<file path="config.mk">
export PLATFORM = asap7
export DESIGN_NAME = mux_n_rr_reg
export DESIGN_NICKNAME = d
export VERILOG_FILES = /design/src/rtl/mux_n_rr_reg_pkg.sv /design/src/rtl/mux_n_rr_reg_rr_arbiter.sv /design/src/rtl/mux_n_rr_reg.sv
export SDC_FILE = /design/constraint.sdc
export NUM_CORES = 1
export LEC_CHECK = 0
export ABC_AREA = 1
export BUFFER_PORTS_ARGS = -buffer_cell BUFx2_ASAP7_75t_R
export CAP_MARGIN = 20
export CORE_ASPECT_RATIO = 1.4
export CORE_MARGIN = 1.5
export CORE_UTILIZATION = 30
export CORNER = TC
export DETAILED_ROUTE_END_ITERATION = 16
export PLACE_DENSITY_LB_ADDON = 0.08
export SETUP_SLACK_MARGIN = 20.0
export SKIP_LAST_GASP = 1
export SLEW_MARGIN = 40
export SYNTH_ARGS = -nofsm -noshare
export SYNTH_HDL_FRONTEND = slang
export SYNTH_SLANG_ARGS = --single-unit
</file>
<file path="constraint.sdc">
# times in ps, capacitances in fF
create_clock -name clock -period 403 [get_ports clock]
set_input_delay 20.15 -clock clock [delete_from_list [all_inputs] [get_ports clock]]
set_output_delay 20.15 -clock clock [all_outputs]
set_load 0.5 [all_outputs]
</file>
<file path="src/rtl/mux_n_rr_reg_pkg.sv">
// Shared constants for the registered N-channel selector.
// Mode encoding is shared between the top level and its users.
package mux_n_rr_reg_pkg;
  localparam logic MODE_SEL = 1'b0;
  localparam logic MODE_RR  = 1'b1;
endpackage

</file>
<file path="src/rtl/mux_n_rr_reg_rr_arbiter.sv">
// Combinational round-robin arbiter: first request strictly after ptr, wrapping
// back around to ptr itself, found with a masked search over a doubled vector.
module rr_arbiter
  import mux_n_rr_reg_pkg::*;
#(
  parameter  int NCH  = 4,
  localparam int SELW = $clog2(NCH)
) (
  input  logic [NCH-1:0]  req,
  input  logic [SELW-1:0] ptr,
  output logic            gnt_valid,
  output logic [SELW-1:0] gnt_idx
);

  logic [2*NCH-1:0] dreq;
  logic [2*NCH-1:0] win_mask;
  logic [2*NCH-1:0] masked;

  assign dreq = {req, req};

  // The window ptr+1 .. ptr+NCH covers every channel exactly once.
  genvar gi;
  generate
    for (gi = 0; gi < 2*NCH; gi++) begin : g_mask
      assign win_mask[gi] = (gi > int'(ptr)) && (gi <= int'(ptr) + NCH);
    end
  endgenerate

  assign masked = dreq & win_mask;

  always_comb begin
    gnt_valid = 1'b0;
    gnt_idx   = '0;
    for (int p = 2*NCH-1; p >= 0; p--) begin
      if (masked[p]) begin
        gnt_valid = 1'b1;
        gnt_idx   = (p >= NCH) ? SELW'(p - NCH) : SELW'(p);
      end
    end
  end

endmodule

</file>
<file path="src/rtl/mux_n_rr_reg.sv">
// Registered N-channel selector with per-channel valid/ready handshake, choosing
// a channel by explicit select or round-robin and holding it in a one-deep output.
module mux_n_rr_reg
  import mux_n_rr_reg_pkg::*;
#(
  parameter  int WIDTH = 32,
  parameter  int NCH   = 4,
  localparam int SELW  = $clog2(NCH)
) (
  input  logic                 clock,
  input  logic                 reset_n,
  input  logic                 mode,
  input  logic [SELW-1:0]      sel,
  input  logic [NCH*WIDTH-1:0] in_data,
  input  logic [NCH-1:0]       in_valid,
  output logic [NCH-1:0]       in_ready,
  output logic [WIDTH-1:0]     out_data,
  output logic [SELW-1:0]      out_ch,
  output logic                 out_valid,
  input  logic                 out_ready
);

  logic [WIDTH-1:0] ch_data [NCH];
  logic [NCH-1:0]   sel_hit;
  logic [NCH-1:0]   chan_oh;

  logic             load;
  logic             grant;
  logic [SELW-1:0]  chan;
  logic             rr_gnt_valid;
  logic [SELW-1:0]  rr_gnt_idx;
  logic [WIDTH-1:0] sel_data;

  logic             out_valid_q, out_valid_d;
  logic [WIDTH-1:0] out_data_q,  out_data_d;
  logic [SELW-1:0]  out_ch_q,    out_ch_d;
  logic [SELW-1:0]  ptr_q,       ptr_d;

  rr_arbiter #(.NCH(NCH)) u_rr_arbiter (
    .req       (in_valid),
    .ptr       (ptr_q),
    .gnt_valid (rr_gnt_valid),
    .gnt_idx   (rr_gnt_idx)
  );

  // An out-of-range sel matches no channel, so it can never produce a grant.
  genvar gi;
  generate
    for (gi = 0; gi < NCH; gi++) begin : g_chan
      assign ch_data[gi]  = in_data[gi*WIDTH +: WIDTH];
      assign sel_hit[gi]  = in_valid[gi] & (sel == SELW'(gi));
      assign chan_oh[gi]  = (chan == SELW'(gi));
      assign in_ready[gi] = reset_n & load & grant & chan_oh[gi];
    end
  endgenerate

  assign load  = ~out_valid_q | out_ready;
  assign chan  = (mode == MODE_RR) ? rr_gnt_idx : sel;
  assign grant = (mode == MODE_RR) ? rr_gnt_valid : |sel_hit;

  always_comb begin
    sel_data = '0;
    for (int i = 0; i < NCH; i++) begin
      if (chan_oh[i]) begin
        sel_data = ch_data[i];
      end
    end
  end

  always_comb begin
    out_valid_d = out_valid_q;
    out_data_d  = out_data_q;
    out_ch_d    = out_ch_q;
    ptr_d       = ptr_q;
    if (load) begin
      if (grant) begin
        out_valid_d = 1'b1;
        out_data_d  = sel_data;
        out_ch_d    = chan;
        ptr_d       = chan;
      end else begin
        out_valid_d = 1'b0;
      end
    end
  end

  // ptr resets to the last channel so channel 0 wins the first RR search.
  always_ff @(posedge clock) begin
    if (!reset_n) begin
      out_valid_q <= 1'b0;
      out_data_q  <= '0;
      out_ch_q    <= '0;
      ptr_q       <= SELW'(NCH - 1);
    end else begin
      out_valid_q <= out_valid_d;
      out_data_q  <= out_data_d;
      out_ch_q    <= out_ch_d;
      ptr_q       <= ptr_d;
    end
  end

  assign out_data  = out_data_q;
  assign out_ch    = out_ch_q;
  assign out_valid = out_valid_q;

endmodule

</file>
==> results of run 1 <==
==> per-layer routing <==
metal	part of all wire, %	track usage (%)	vias to the layer above
M1	-	-	1873
M2	37	15.76	2334
M3	48	15.30	258
M4	9.0	2.545	97
M5	5.8	2.727	0
M6	0	0	0
M7	0	0	-
==> power by group <==
group	total [mW]	switching [mW]	internal (mW)
logic	0.251	0.136	0.114
clock network	0.0696	0.0392	0.0305
registers	0.142	0.00929	0.133
total	0.463	0.185	0.278
==> state kept, by name (all words and copies together), names as in the netlist <==
name / cells
ptr_q: 2
out_ch: 2
out_valid: 1
out_data: 32
==> layout by cell type (no fill, tap or decap), types with 25 or more instances in the layout <==
cell type	netlist	layout
AND3x1	25	25
INVx1	64	63
BUFx2	24	226
OAI21x1	27	27
AO21x1	31	30
NOR2x1	29	29
DFFHQNx1	37	35
NAND2x1	75	72
AOI21x1	74	74
==> final timing paths <==
check             slack, ps         start            to
setup / recovery         28      ptr_q[1]   in_ready[2]
hold / removal            1  in_data[102]   out_data[6]
setup reg to reg         32      ptr_q[1]  out_data[30]
hold reg to reg          66  out_data[11]  out_data[11]
==> area by class of cell <==
| class | count | area [um2] |
|---|---|---|
| Fill cell | 914 | 85.12 |
| Inverter | 66 | 2.945 |
| Sequential cell | 37 | 10.82 |
| Tap cell | 108 | 3.149 |
| Clock buffer | 7 | 0.6998 |
| Timing Repair Buffer | 257 | 19.89 |
| Clock inverter | 1 | 0.07290 |
| Multi-Input combinational cell | 305 | 31.62 |
==> per-stage QoR <==
step	power [mW]	std cells	utilization, %
after detailed placement	0.3711	703	40.39
after floorplan	0.3084	437	-
after CTS	0.4588	768	43.92
final	0.4628	781	44.84
after global routing	0.4838	781	44.84
after global placement	0.3699	703	40.39
==> critical path: stages (launching register included) <==
cell and delay, ps:
DFFHQNx2 78, NOR2x2 27, BUFx6f 23, BUFx3 17, NAND2x1 11, OAI21x1 12
AOI21x1 15, OAI21x1 16, AOI21x1 23, BUFx10 26, AND3x1 28, BUFx2 21
==> what timing repair did <==
action                                  4_1_cts  5_1_grt
endpoints found under the setup margin       13       17
gates resized for setup                      11        9
hold buffers                                 47        2
hold endpoints to repair                     33        2
gates cloned                                  0        1
pin swaps                                     5        4
setup buffers                                10       10
==> cells by family after synthesis <==
| family | share of synthesized area, % |
|---|---|
| AO/OA/AOI/OAI | 31.56 |
| buffers and inverters | 11.08 |
| flip-flops | 22.72 |
| AND/OR/NAND/NOR | 34.63 |
==> reports/metrics.cfg, run 1 <==
[cells_and_area]
syn2layout_area_growth_pct=45.72
fin_nets=810
drive_gt1_share_pct=43.54
diodes=0
finalInstanceArea_um2=69.20

[logic_synthesis]
syn_area_um2=47.49
yosys-top-cells-count=NAND2x1 (75), AOI21x1 (74), INVx1 (64)
synth.most_common_cell=NAND2x1
synth_top_area_share_pct=22.72
synth-seq-cells=37
ys_top_cells_by_area=DFFHQNx1 (23%), AOI21x1 (18%), NAND2x1 (14%)
synth_cell_types=24
yosysSeqAreaShare_pct=22.72
netlist_instances=437
ys.flop_type=DFFHQNx1
yosysTopAreaCell=DFFHQNx1
yosysWarnings=1
synthArstFlopShare_pct=0
synth.avg_cell_area_um2=0.1087
synth_nets=575

[route]
firstDrtPassIters=3
via_count=4562
vias_per_cell=5.841
drt-m2-wl_um=579
antenna_left=0
m3_length_um=737
drc=0
drt_wl_total_mm=1.546
drtIter0Drc=56
wl_m4_um=139
post_drt_wl_per_cell_um=1.980

[placement]
place_area_um2=62.33
io_buffers=176
dpl_worst_slack_ps=11.79
place.gp.congestion=0.5272
dp_hpwl_mm=1.227

[clock_tree]
clkLatencyLatePin_ps=56
root_buffer=BUFx4
clk_pin_slew_ps=24
cts_tree=built
cts_made_buffers=5
htree_num_levels=2
cts_max_path_buffers=2
cts.sinks=37

[sta]
finClkSkew_ps=3.157
max_freq_mhz=2670
worst-slew-pin-transition_ps=155.8
rsz0062_at_grt=true
slew_viol_final=0
max-slew-margin-rel_pct=51.30
finalCritPeriodShare_pct=92.95
tns_ps=0
hold_viol=0
fin_crit_ps=374.6
timing.hold.ws_ps=1.337
setup_viol=0
layout_setup_ws_ps=28.43

[die]
core_area_um2=154.3
fp-row-count=54
io_pins=177
chipWidth_um=13.63
fp.dieArea_um2=243.8
chipHeight_um=17.89
initial_utilization_pct=30.77

[worst_setup_path]
ff2ff_path_depth=13
critical_path_class=flop to output port
arrival_ps=354
worstPathMaxFanout=5
cp-start-kind=flop
worstPathRequired_ps=383
crit_path_end_kind=output port

[global_route]
grt_max_degree=61
grt_pass1_wl_mm=2.325
grt_pass1_vias=4546
grt_use_total_pct=7.482
gr-total-overflow=0

[hold_path]
hold_class=primary input to flop
whs_path_depth=4

[power_and_ir_drop]
powerDensity_nw_per_um2=6688
p_leak_nw=55.04
irDropWorstVdd_mv=2.156

[outcome]
outcome=completed

[flow_run]
max_cap_viol_count=0

Power figures use the tool's default switching activity.
==> run 2: changes to the inputs <==
--- a/config.mk
+++ b/config.mk
@@ -8,7 +8,6 @@
 export ABC_AREA = 1
 export BUFFER_PORTS_ARGS = -buffer_cell BUFx2_ASAP7_75t_R
 export CAP_MARGIN = 20
-export CORE_ASPECT_RATIO = 1.4
 export CORE_MARGIN = 1.5
 export CORE_UTILIZATION = 30
 export CORNER = TC
==> run 2 against run 1 <==
  * Worst hold slack better by 1.2 ps
  * Combinational power up 2%
  * Via count grew 1.9%
  * Critical path depth decreased by 1
  * Global-route usage rose by 0.18 points
  * Clock power grew 22%
  * Fmax fell by 1.1%
  * Largest cell class unchanged
==> reports/metrics.cfg, run 2 (synthesized netlist as in run 1, its figures left out) <==
[outcome]
outcome=completed

[sta]
tns_ps=0  ; unchanged
layout_setup_ws_ps=24.17  ; -4.258 ps
setup_viol=0  ; unchanged
max_freq_mhz=2640  ; -1.1%
fin_crit_ps=378.8  ; +4.258 ps
hold_viol=0  ; unchanged
worst-slew-pin-transition_ps=226.3  ; +70.46 ps
slew_viol_final=0  ; unchanged
finClkSkew_ps=3.851  ; +0.6936 ps
max-slew-margin-rel_pct=29.28  ; -22 points
finalCritPeriodShare_pct=94.00  ; +1.1 points
rsz0062_at_grt=true

[placement]
io_buffers=176  ; unchanged
dpl_worst_slack_ps=5.160  ; -6.634 ps
dpl.cell_count=686  ; -2.4%
place_area_um2=61.83  ; -0.80%
dp_hpwl_mm=1.185  ; -3.4%
place.gp.congestion=0.5594  ; +6.1%

[worst_setup_path]
worstPathMaxFanout=5  ; unchanged
cp-start-kind=flop
critPathSlowestCell=DFFHQNx2
slowest_delay_ps=81  ; +3 ps
cp_cell_sequence=NOR2x2, BUFx3, NAND3x1, AOI21x1, OAI21x1, AOI21x1, NAND2x1, INVx2, AND3x1, BUFx2
crit_path_end_kind=output port
worstPathRequired_ps=383  ; about the same
cp_top_family=simple AND/OR/NAND/NOR gates
path_common_cell=AOI21x1
critical_path_class=flop to output port
arrival_ps=359  ; +4 ps
path_buf_inv=3  ; -1

[cells_and_area]
post-route-util_pct=45.28  ; +0.44 points
finalInstanceArea_um2=70.45  ; +1.8%
layout_common_cells=BUFx2 (253), NAND2x1 (74), AOI21x1 (74), INVx1 (63), DFFHQNx1 (35)
fin_nets=834  ; +3.0%
largest_reg_flops=32  ; unchanged
syn2layout_area_growth_pct=48.36
drive_gt1_share_pct=45.19  ; +1.7 points
final_common_cell=BUFx2
diodes=0  ; unchanged
finalNonFillerCells=789  ; +1.0%

[clock_tree]
cts_max_path_buffers=2  ; unchanged
cts_tree=built
cts_made_buffers=5  ; unchanged
cts.sinks=37  ; unchanged
htree_num_levels=2  ; unchanged
root_buffer=BUFx4
clk_pin_slew_ps=25  ; about the same
clkLatencyLatePin_ps=58  ; +2 ps

[route]
highest_layer=M5
via_count=4649  ; +1.9%
drt-m2-wl_um=598  ; +3.3%
drc=0  ; unchanged
drtIter0Drc=44  ; -21%
vias_per_cell=5.892  ; +0.87%
antenna_left=0  ; unchanged
m3_length_um=692  ; -6.1%
wl_m4_um=119  ; -14%
firstDrtPassIters=2  ; -1
drt_wl_total_mm=1.536  ; -0.65%
post_drt_wl_per_cell_um=1.947  ; -1.7%

[global_route]
grt_pass1_vias=4700  ; +3.4%
grt_pass1_wl_mm=2.356  ; +1.3%
gr-total-overflow=0  ; unchanged
grt_max_degree=61  ; unchanged
grt_use_total_pct=7.660  ; +0.18 points

[hold_path]
hold_class=primary input to flop

[die]
core_area_um2=155.6  ; +0.83%
chipWidth_um=15.58  ; +14%
fp.dieArea_um2=242.8  ; -0.44%
io_pins=177  ; unchanged
initial_utilization_pct=30.52  ; -0.25 points
chipHeight_um=15.58  ; -13%
fp-row-count=46  ; -15%

[power_and_ir_drop]
irDropWorstVdd_mv=1.512  ; -30%
powerDensity_nw_per_um2=6834  ; +2.2%
p_leak_nw=56.73  ; +3.1%

[flow_run]
max_cap_viol_count=0  ; unchanged

[run 2: cell types whose count changed in the layout (fill, tap and decap cells not counted), sizes merged]
| cell | before | now |
|---|---|---|
| BUF | 264 | 289 |
| INV | 67 | 66 |
[run 2: where the power goes]
group | leakage, nW | internal [mW] | switching [mW] | total [mW]
registers | 8.50 | 0.133 | 0.00920 | 0.142
logic | 47.0 | 0.118 | 0.136 | 0.255
clock network | 1.28 | 0.0456 | 0.0391 | 0.0847
[run 2: layout make-up]
type / instances / area, um2
clock buffer: 8 / 0.9914
fill: 910 / 85.15
inverter: 66 / 2.945
multi-input combinational: 305 / 31.51
sequential: 37 / 10.82
tap: 92 / 2.683
timing repair buffer: 281 / 21.51
[run 2: path summary, 6_finish.rpt]
path,end,slack [ps],depth (start not counted),start
worst max-delay path,in_ready[1],24,10,ptr_q[1]
worst min-delay path,out_data[9],3,5,in_data[73]
worst max register to register,out_data[3],26,12,ptr_q[1]
worst min register to register,out_data[0],66,2,out_data[0]
[run 2: timing repair]
action / in CTS / in global routing
hold endpoints to repair: 33 / 8
pin swaps: 4 / 1
resized for setup: 10 / 2
hold buffers: 68 / 8
setup buffers: 10 / 8
setup endpoints to repair: 5 / 13
cloned: 1 / 0
[run 2: routing by layer]
metal / track usage [%] / vias to the layer above
M2: 16.48 / 2366
M5: 3.702 / 0
M6: 0 / 0
M7: 0 / -
M3: 14.77 / 257
M1: - / 1921
M4: 2.405 / 105
[run 2: worst register-to-register path, delay by kind of cell (launching register included)]
kind                   cells  stage delay [ps]
flip-flops                 1               81
AND/OR/NAND/NOR            5              164
AO/OA/AOI/OAI              4               59
buffers and inverters      3               58
[run 2: through the flow]
stage / total power, mW / hold WS, ps
2_1_floorplan: 0.3084 / 23.24
3_3_place_gp: 0.3701 / 47.65
3_5_place_dp: 0.3705 / 48.08
4_1_cts: 0.4798 / 0.03184
5_1_grt: 0.5027 / 0.2192
6_report: 0.4814 / 2.509
==> run 3: changes to the inputs <==
--- a/config.mk
+++ b/config.mk
@@ -9,13 +9,16 @@
 export BUFFER_PORTS_ARGS = -buffer_cell BUFx2_ASAP7_75t_R
 export CAP_MARGIN = 20
 export CORE_MARGIN = 1.5
-export CORE_UTILIZATION = 30
+export CORE_UTILIZATION = 52
 export CORNER = TC
 export DETAILED_ROUTE_END_ITERATION = 16
+export GPL_ROUTABILITY_DRIVEN = 0
 export PLACE_DENSITY_LB_ADDON = 0.08
 export SETUP_SLACK_MARGIN = 20.0
 export SKIP_LAST_GASP = 1
 export SLEW_MARGIN = 40
 export SYNTH_ARGS = -nofsm -noshare
 export SYNTH_HDL_FRONTEND = slang
+export SYNTH_HIERARCHICAL = 1
+export SYNTH_MINIMUM_KEEP_SIZE = 0
 export SYNTH_SLANG_ARGS = --single-unit
==> run 3 against run 2 <==
  * Power shrank 8.5%
  * Die area fell by 23%
  * Via count rose by 1.8%
  * Register-to-register slack gained 22 ps
  * First-iteration DRC count increased by 70%
  * Critical path type unchanged
  * Highest routed layer unchanged
  * Clock power is 12% lower
  * Synthesized cell count rose by 7.6%
==> reports/metrics.cfg, run 3 <==
[outcome]
outcome=completed

[logic_synthesis]
yosysTopAreaCell=NAND3x1
syn_area_um2=59.59  ; +25%
yosys.area_share.simple_pct=49.47  ; +15 points
netlist_instances=470  ; +7.6%
synth.most_common_cell=NAND3x1
synth.avg_cell_area_um2=0.1268  ; +17%
synth-seq-cells=37  ; unchanged
synth_comb_area_leader=simple AND/OR/NAND/NOR gates
synth_nets=608  ; +5.7%
synthArstFlopShare_pct=0  ; unchanged
ys_top_cells_by_area=NAND3x1 (34%), DFFHQNx1 (18%), OAI21x1 (15%)
synth-xor-area-share_pct=0  ; unchanged
yosysSeqAreaShare_pct=18.11  ; -4.6 points
synth_cell_types=23  ; -4.2%
ys.flop_type=DFFHQNx1
synth_top_area_share_pct=34.45  ; +12 points
yosys-top-cells-count=NAND3x1 (128), OAI21x1 (76), NAND2x1 (73)
yosysWarnings=33  ; +32
synth_compound_area_share_pct=22.44  ; -9.1 points
synth_fa_ha_area_share_pct=0  ; unchanged

[sta]
hold_viol=0  ; unchanged
setup_viol=0  ; unchanged
slew_viol_final=0  ; unchanged
fin_crit_ps=367.5  ; -11.30 ps
finalCritPeriodShare_pct=91.20  ; -2.8 points
max-slew-margin-rel_pct=50.83  ; +22 points
tns_ps=0  ; unchanged
finClkSkew_ps=3.025  ; -0.8264 ps
max_freq_mhz=2721  ; +3.1%
rsz0062_at_grt=false
worst-slew-pin-transition_ps=157.3  ; -68.97 ps

[route]
m3_length_um=719  ; +3.9%
vias_per_cell=6.654  ; +13%
post_drt_wl_per_cell_um=2.122  ; +9.0%
drc=0  ; unchanged
via_count=4731  ; +1.8%
firstDrtPassIters=4  ; +2
drt_wl_total_mm=1.509  ; -1.8%
highest_layer=M5
drt-m2-wl_um=493  ; -18%
drtIter0Drc=75  ; +70%
wl_m4_um=188  ; +58%
antenna_left=0  ; unchanged

[worst_setup_path]
critical_path_class=flop to output port
rrSetupSlack_ps=48  ; +22 ps
path_buf_inv=3  ; unchanged
cp_cell_sequence=INVx2, NAND2x2, AND2x4, AOI21x1, OAI21x1, NAND2x1, NAND2x1, BUFx10, NOR2x1, AND3x1, BUFx2
crit_path_end_kind=output port
critPathSlowestCell=DFFHQNx1
r2r_start=ptr_q[1]
regToRegEndpoint=out_data[17]
ff2ff_path_depth=12  ; unchanged
arrival_ps=347  ; -11 ps
worstPathMaxFanout=14  ; +9
worstPathRequired_ps=383  ; about the same
cp_top_family=simple AND/OR/NAND/NOR gates
worst-path-stages=11  ; +1
path_common_cell=NAND2x1
slowest_delay_ps=61  ; -19 ps
cp-start-kind=flop

[power_and_ir_drop]
p_leak_nw=56.95  ; +0.39%
combinationalPowerShare_pct=53.2  ; +0.3 points
p_int_mw=0.2519  ; -15%
sw_frac_of_total_pct=42.81  ; +4.4 points
p_sw_mw=0.1887  ; +2.1%
power.share.clock_pct=17.0  ; -0.6 points
seqPwrFrac_pct=29.9  ; +0.4 points
powerDensity_nw_per_um2=5873  ; -14%
totalPowerFinal_mw=0.4407  ; -8.5%
irDropWorstVdd_mv=3.802  ; +150%

[die]
initial_utilization_pct=52.93  ; +22 points
io_pins=177  ; unchanged
fp.dieArea_um2=187.8  ; -23%
core_area_um2=112.6  ; -28%
chipWidth_um=13.70  ; -12%
chipHeight_um=13.70  ; -12%
fp-row-count=39  ; -15%

[global_route]
grt_use_total_pct=9.397  ; +1.7 points
grt_pass1_wl_mm=2.340  ; -0.68%
grt_pass1_vias=4703  ; +0.064%
gr-total-overflow=0  ; unchanged
grt_max_degree=69  ; +13%

[cells_and_area]
largest_reg_flops=32  ; unchanged
nFillCells=643  ; -29%
ff_latch_area_um2=10.79  ; -0.27%
layout_common_cells=BUFx2 (177), NAND3x1 (128), OAI21x1 (76), NAND2x1 (72), INVx1 (40)
diodes=0  ; unchanged
multi_input_area_um2=43.03  ; +37%
syn2layout_area_growth_pct=25.91
fin_nets=770  ; -7.7%
drive_gt1_share_pct=35.39  ; -9.8 points
final_common_cell=BUFx2

[hold_path]
whs_path_depth=3  ; -2
holdCritStartpoint=reset_n
min_to=out_valid
hold_class=primary input to flop

[clock_tree]
clk_pin_slew_ps=24  ; about the same
cts_made_buffers=5  ; unchanged
clkLatencyLatePin_ps=57  ; -2 ps
cts_tree=built
cts.sinks=37  ; unchanged
cts_max_path_buffers=2  ; unchanged
htree_num_levels=2  ; unchanged
root_buffer=BUFx4

[placement]
io_buffers=176  ; unchanged
dp_hpwl_mm=1.154  ; -2.7%

[flow_run]
max_cap_viol_count=0  ; unchanged

## run 3: metrics by stage
stage	hold WS, ps	setup WS [ps]	cell area [um2]	utilization, %	cells
floorplan	23.24	64.52	59.59	-	470
global route	2.455	19.17	75.03	66.64	711
CTS	2.355	22.02	73.80	65.55	704
finish	4.428	35.48	75.03	66.64	711
global placement	50.24	58.80	72.56	64.45	695
detailed placement	50.22	51.05	72.56	64.45	695
## run 3: layer usage
layer | vias up | global-route usage, %
M1 | 1893 | -
M2 | 2447 | 17.84
M3 | 289 | 18.58
M4 | 102 | 5.215
M5 | 0 | 4.424
M6 | 0 | 0
M7 | - | 0
## run 3: power groups by stage
stage               Sequential [mW]  Clock (mW)  Combinational (mW)
finish                        0.132      0.0748               0.234
global placement              0.136           0               0.222
floorplan                     0.136           0               0.173
global route                  0.132      0.0792               0.246
CTS                           0.132      0.0761               0.228
detailed placement            0.136           0               0.225
## run 3: worst max-delay path by stage
stage | startpoint | endpoint | slack (ps)
2_1_floorplan | ptr_q[1] | out_data[15] | 65
3_3_place_gp | ptr_q[1] | out_data[18] | 59
3_5_place_dp | ptr_q[1] | out_data[18] | 51
4_1_cts | ptr_q[0] | in_ready[1] | 22
5_1_grt | ptr_q[1] | in_ready[2] | 19
6_report | ptr_q[1] | in_ready[2] | 35
## run 3: layout make-up
class | count | share of cell area, %
multi-input cells | 343 | 57.35
repair buffers | 197 | 21.10
flip-flops and latches | 37 | 14.38
well taps | 78 | 3.031
inverters | 48 | 2.993
clock buffers | 6 | 0.9522
clock inverters | 2 | 0.1943
## run 3: timing repair
action | CTS | global route
endpoints found under the hold margin | 1 | 0
pin swaps | 0 | 0
gates resized for setup | 10 | 6
hold buffers | 1 | 0
setup buffers | 0 | 3
gates cloned | 0 | 4
setup endpoints to repair | 4 | 4
## run 3: kinds of logic (layout without fill, tap and decap cells)
logic type | count (synthesis) | count (layout)
buffers and inverters | 90 | 253
flip-flops | 37 | 37
AO/OA/AOI/OAI | 115 | 115
AND/OR/NAND/NOR | 228 | 228
## run 3: worst reg2reg max path, delay by kind of cell (launching register included)
| kind | cells | stage delay (ps) |
|---|---|---|
| AND/OR/NAND/NOR | 5 | 132 |
| AO/OA/AOI/OAI | 4 | 67 |
| flip-flops | 1 | 61 |
| buffers and inverters | 3 | 81 |
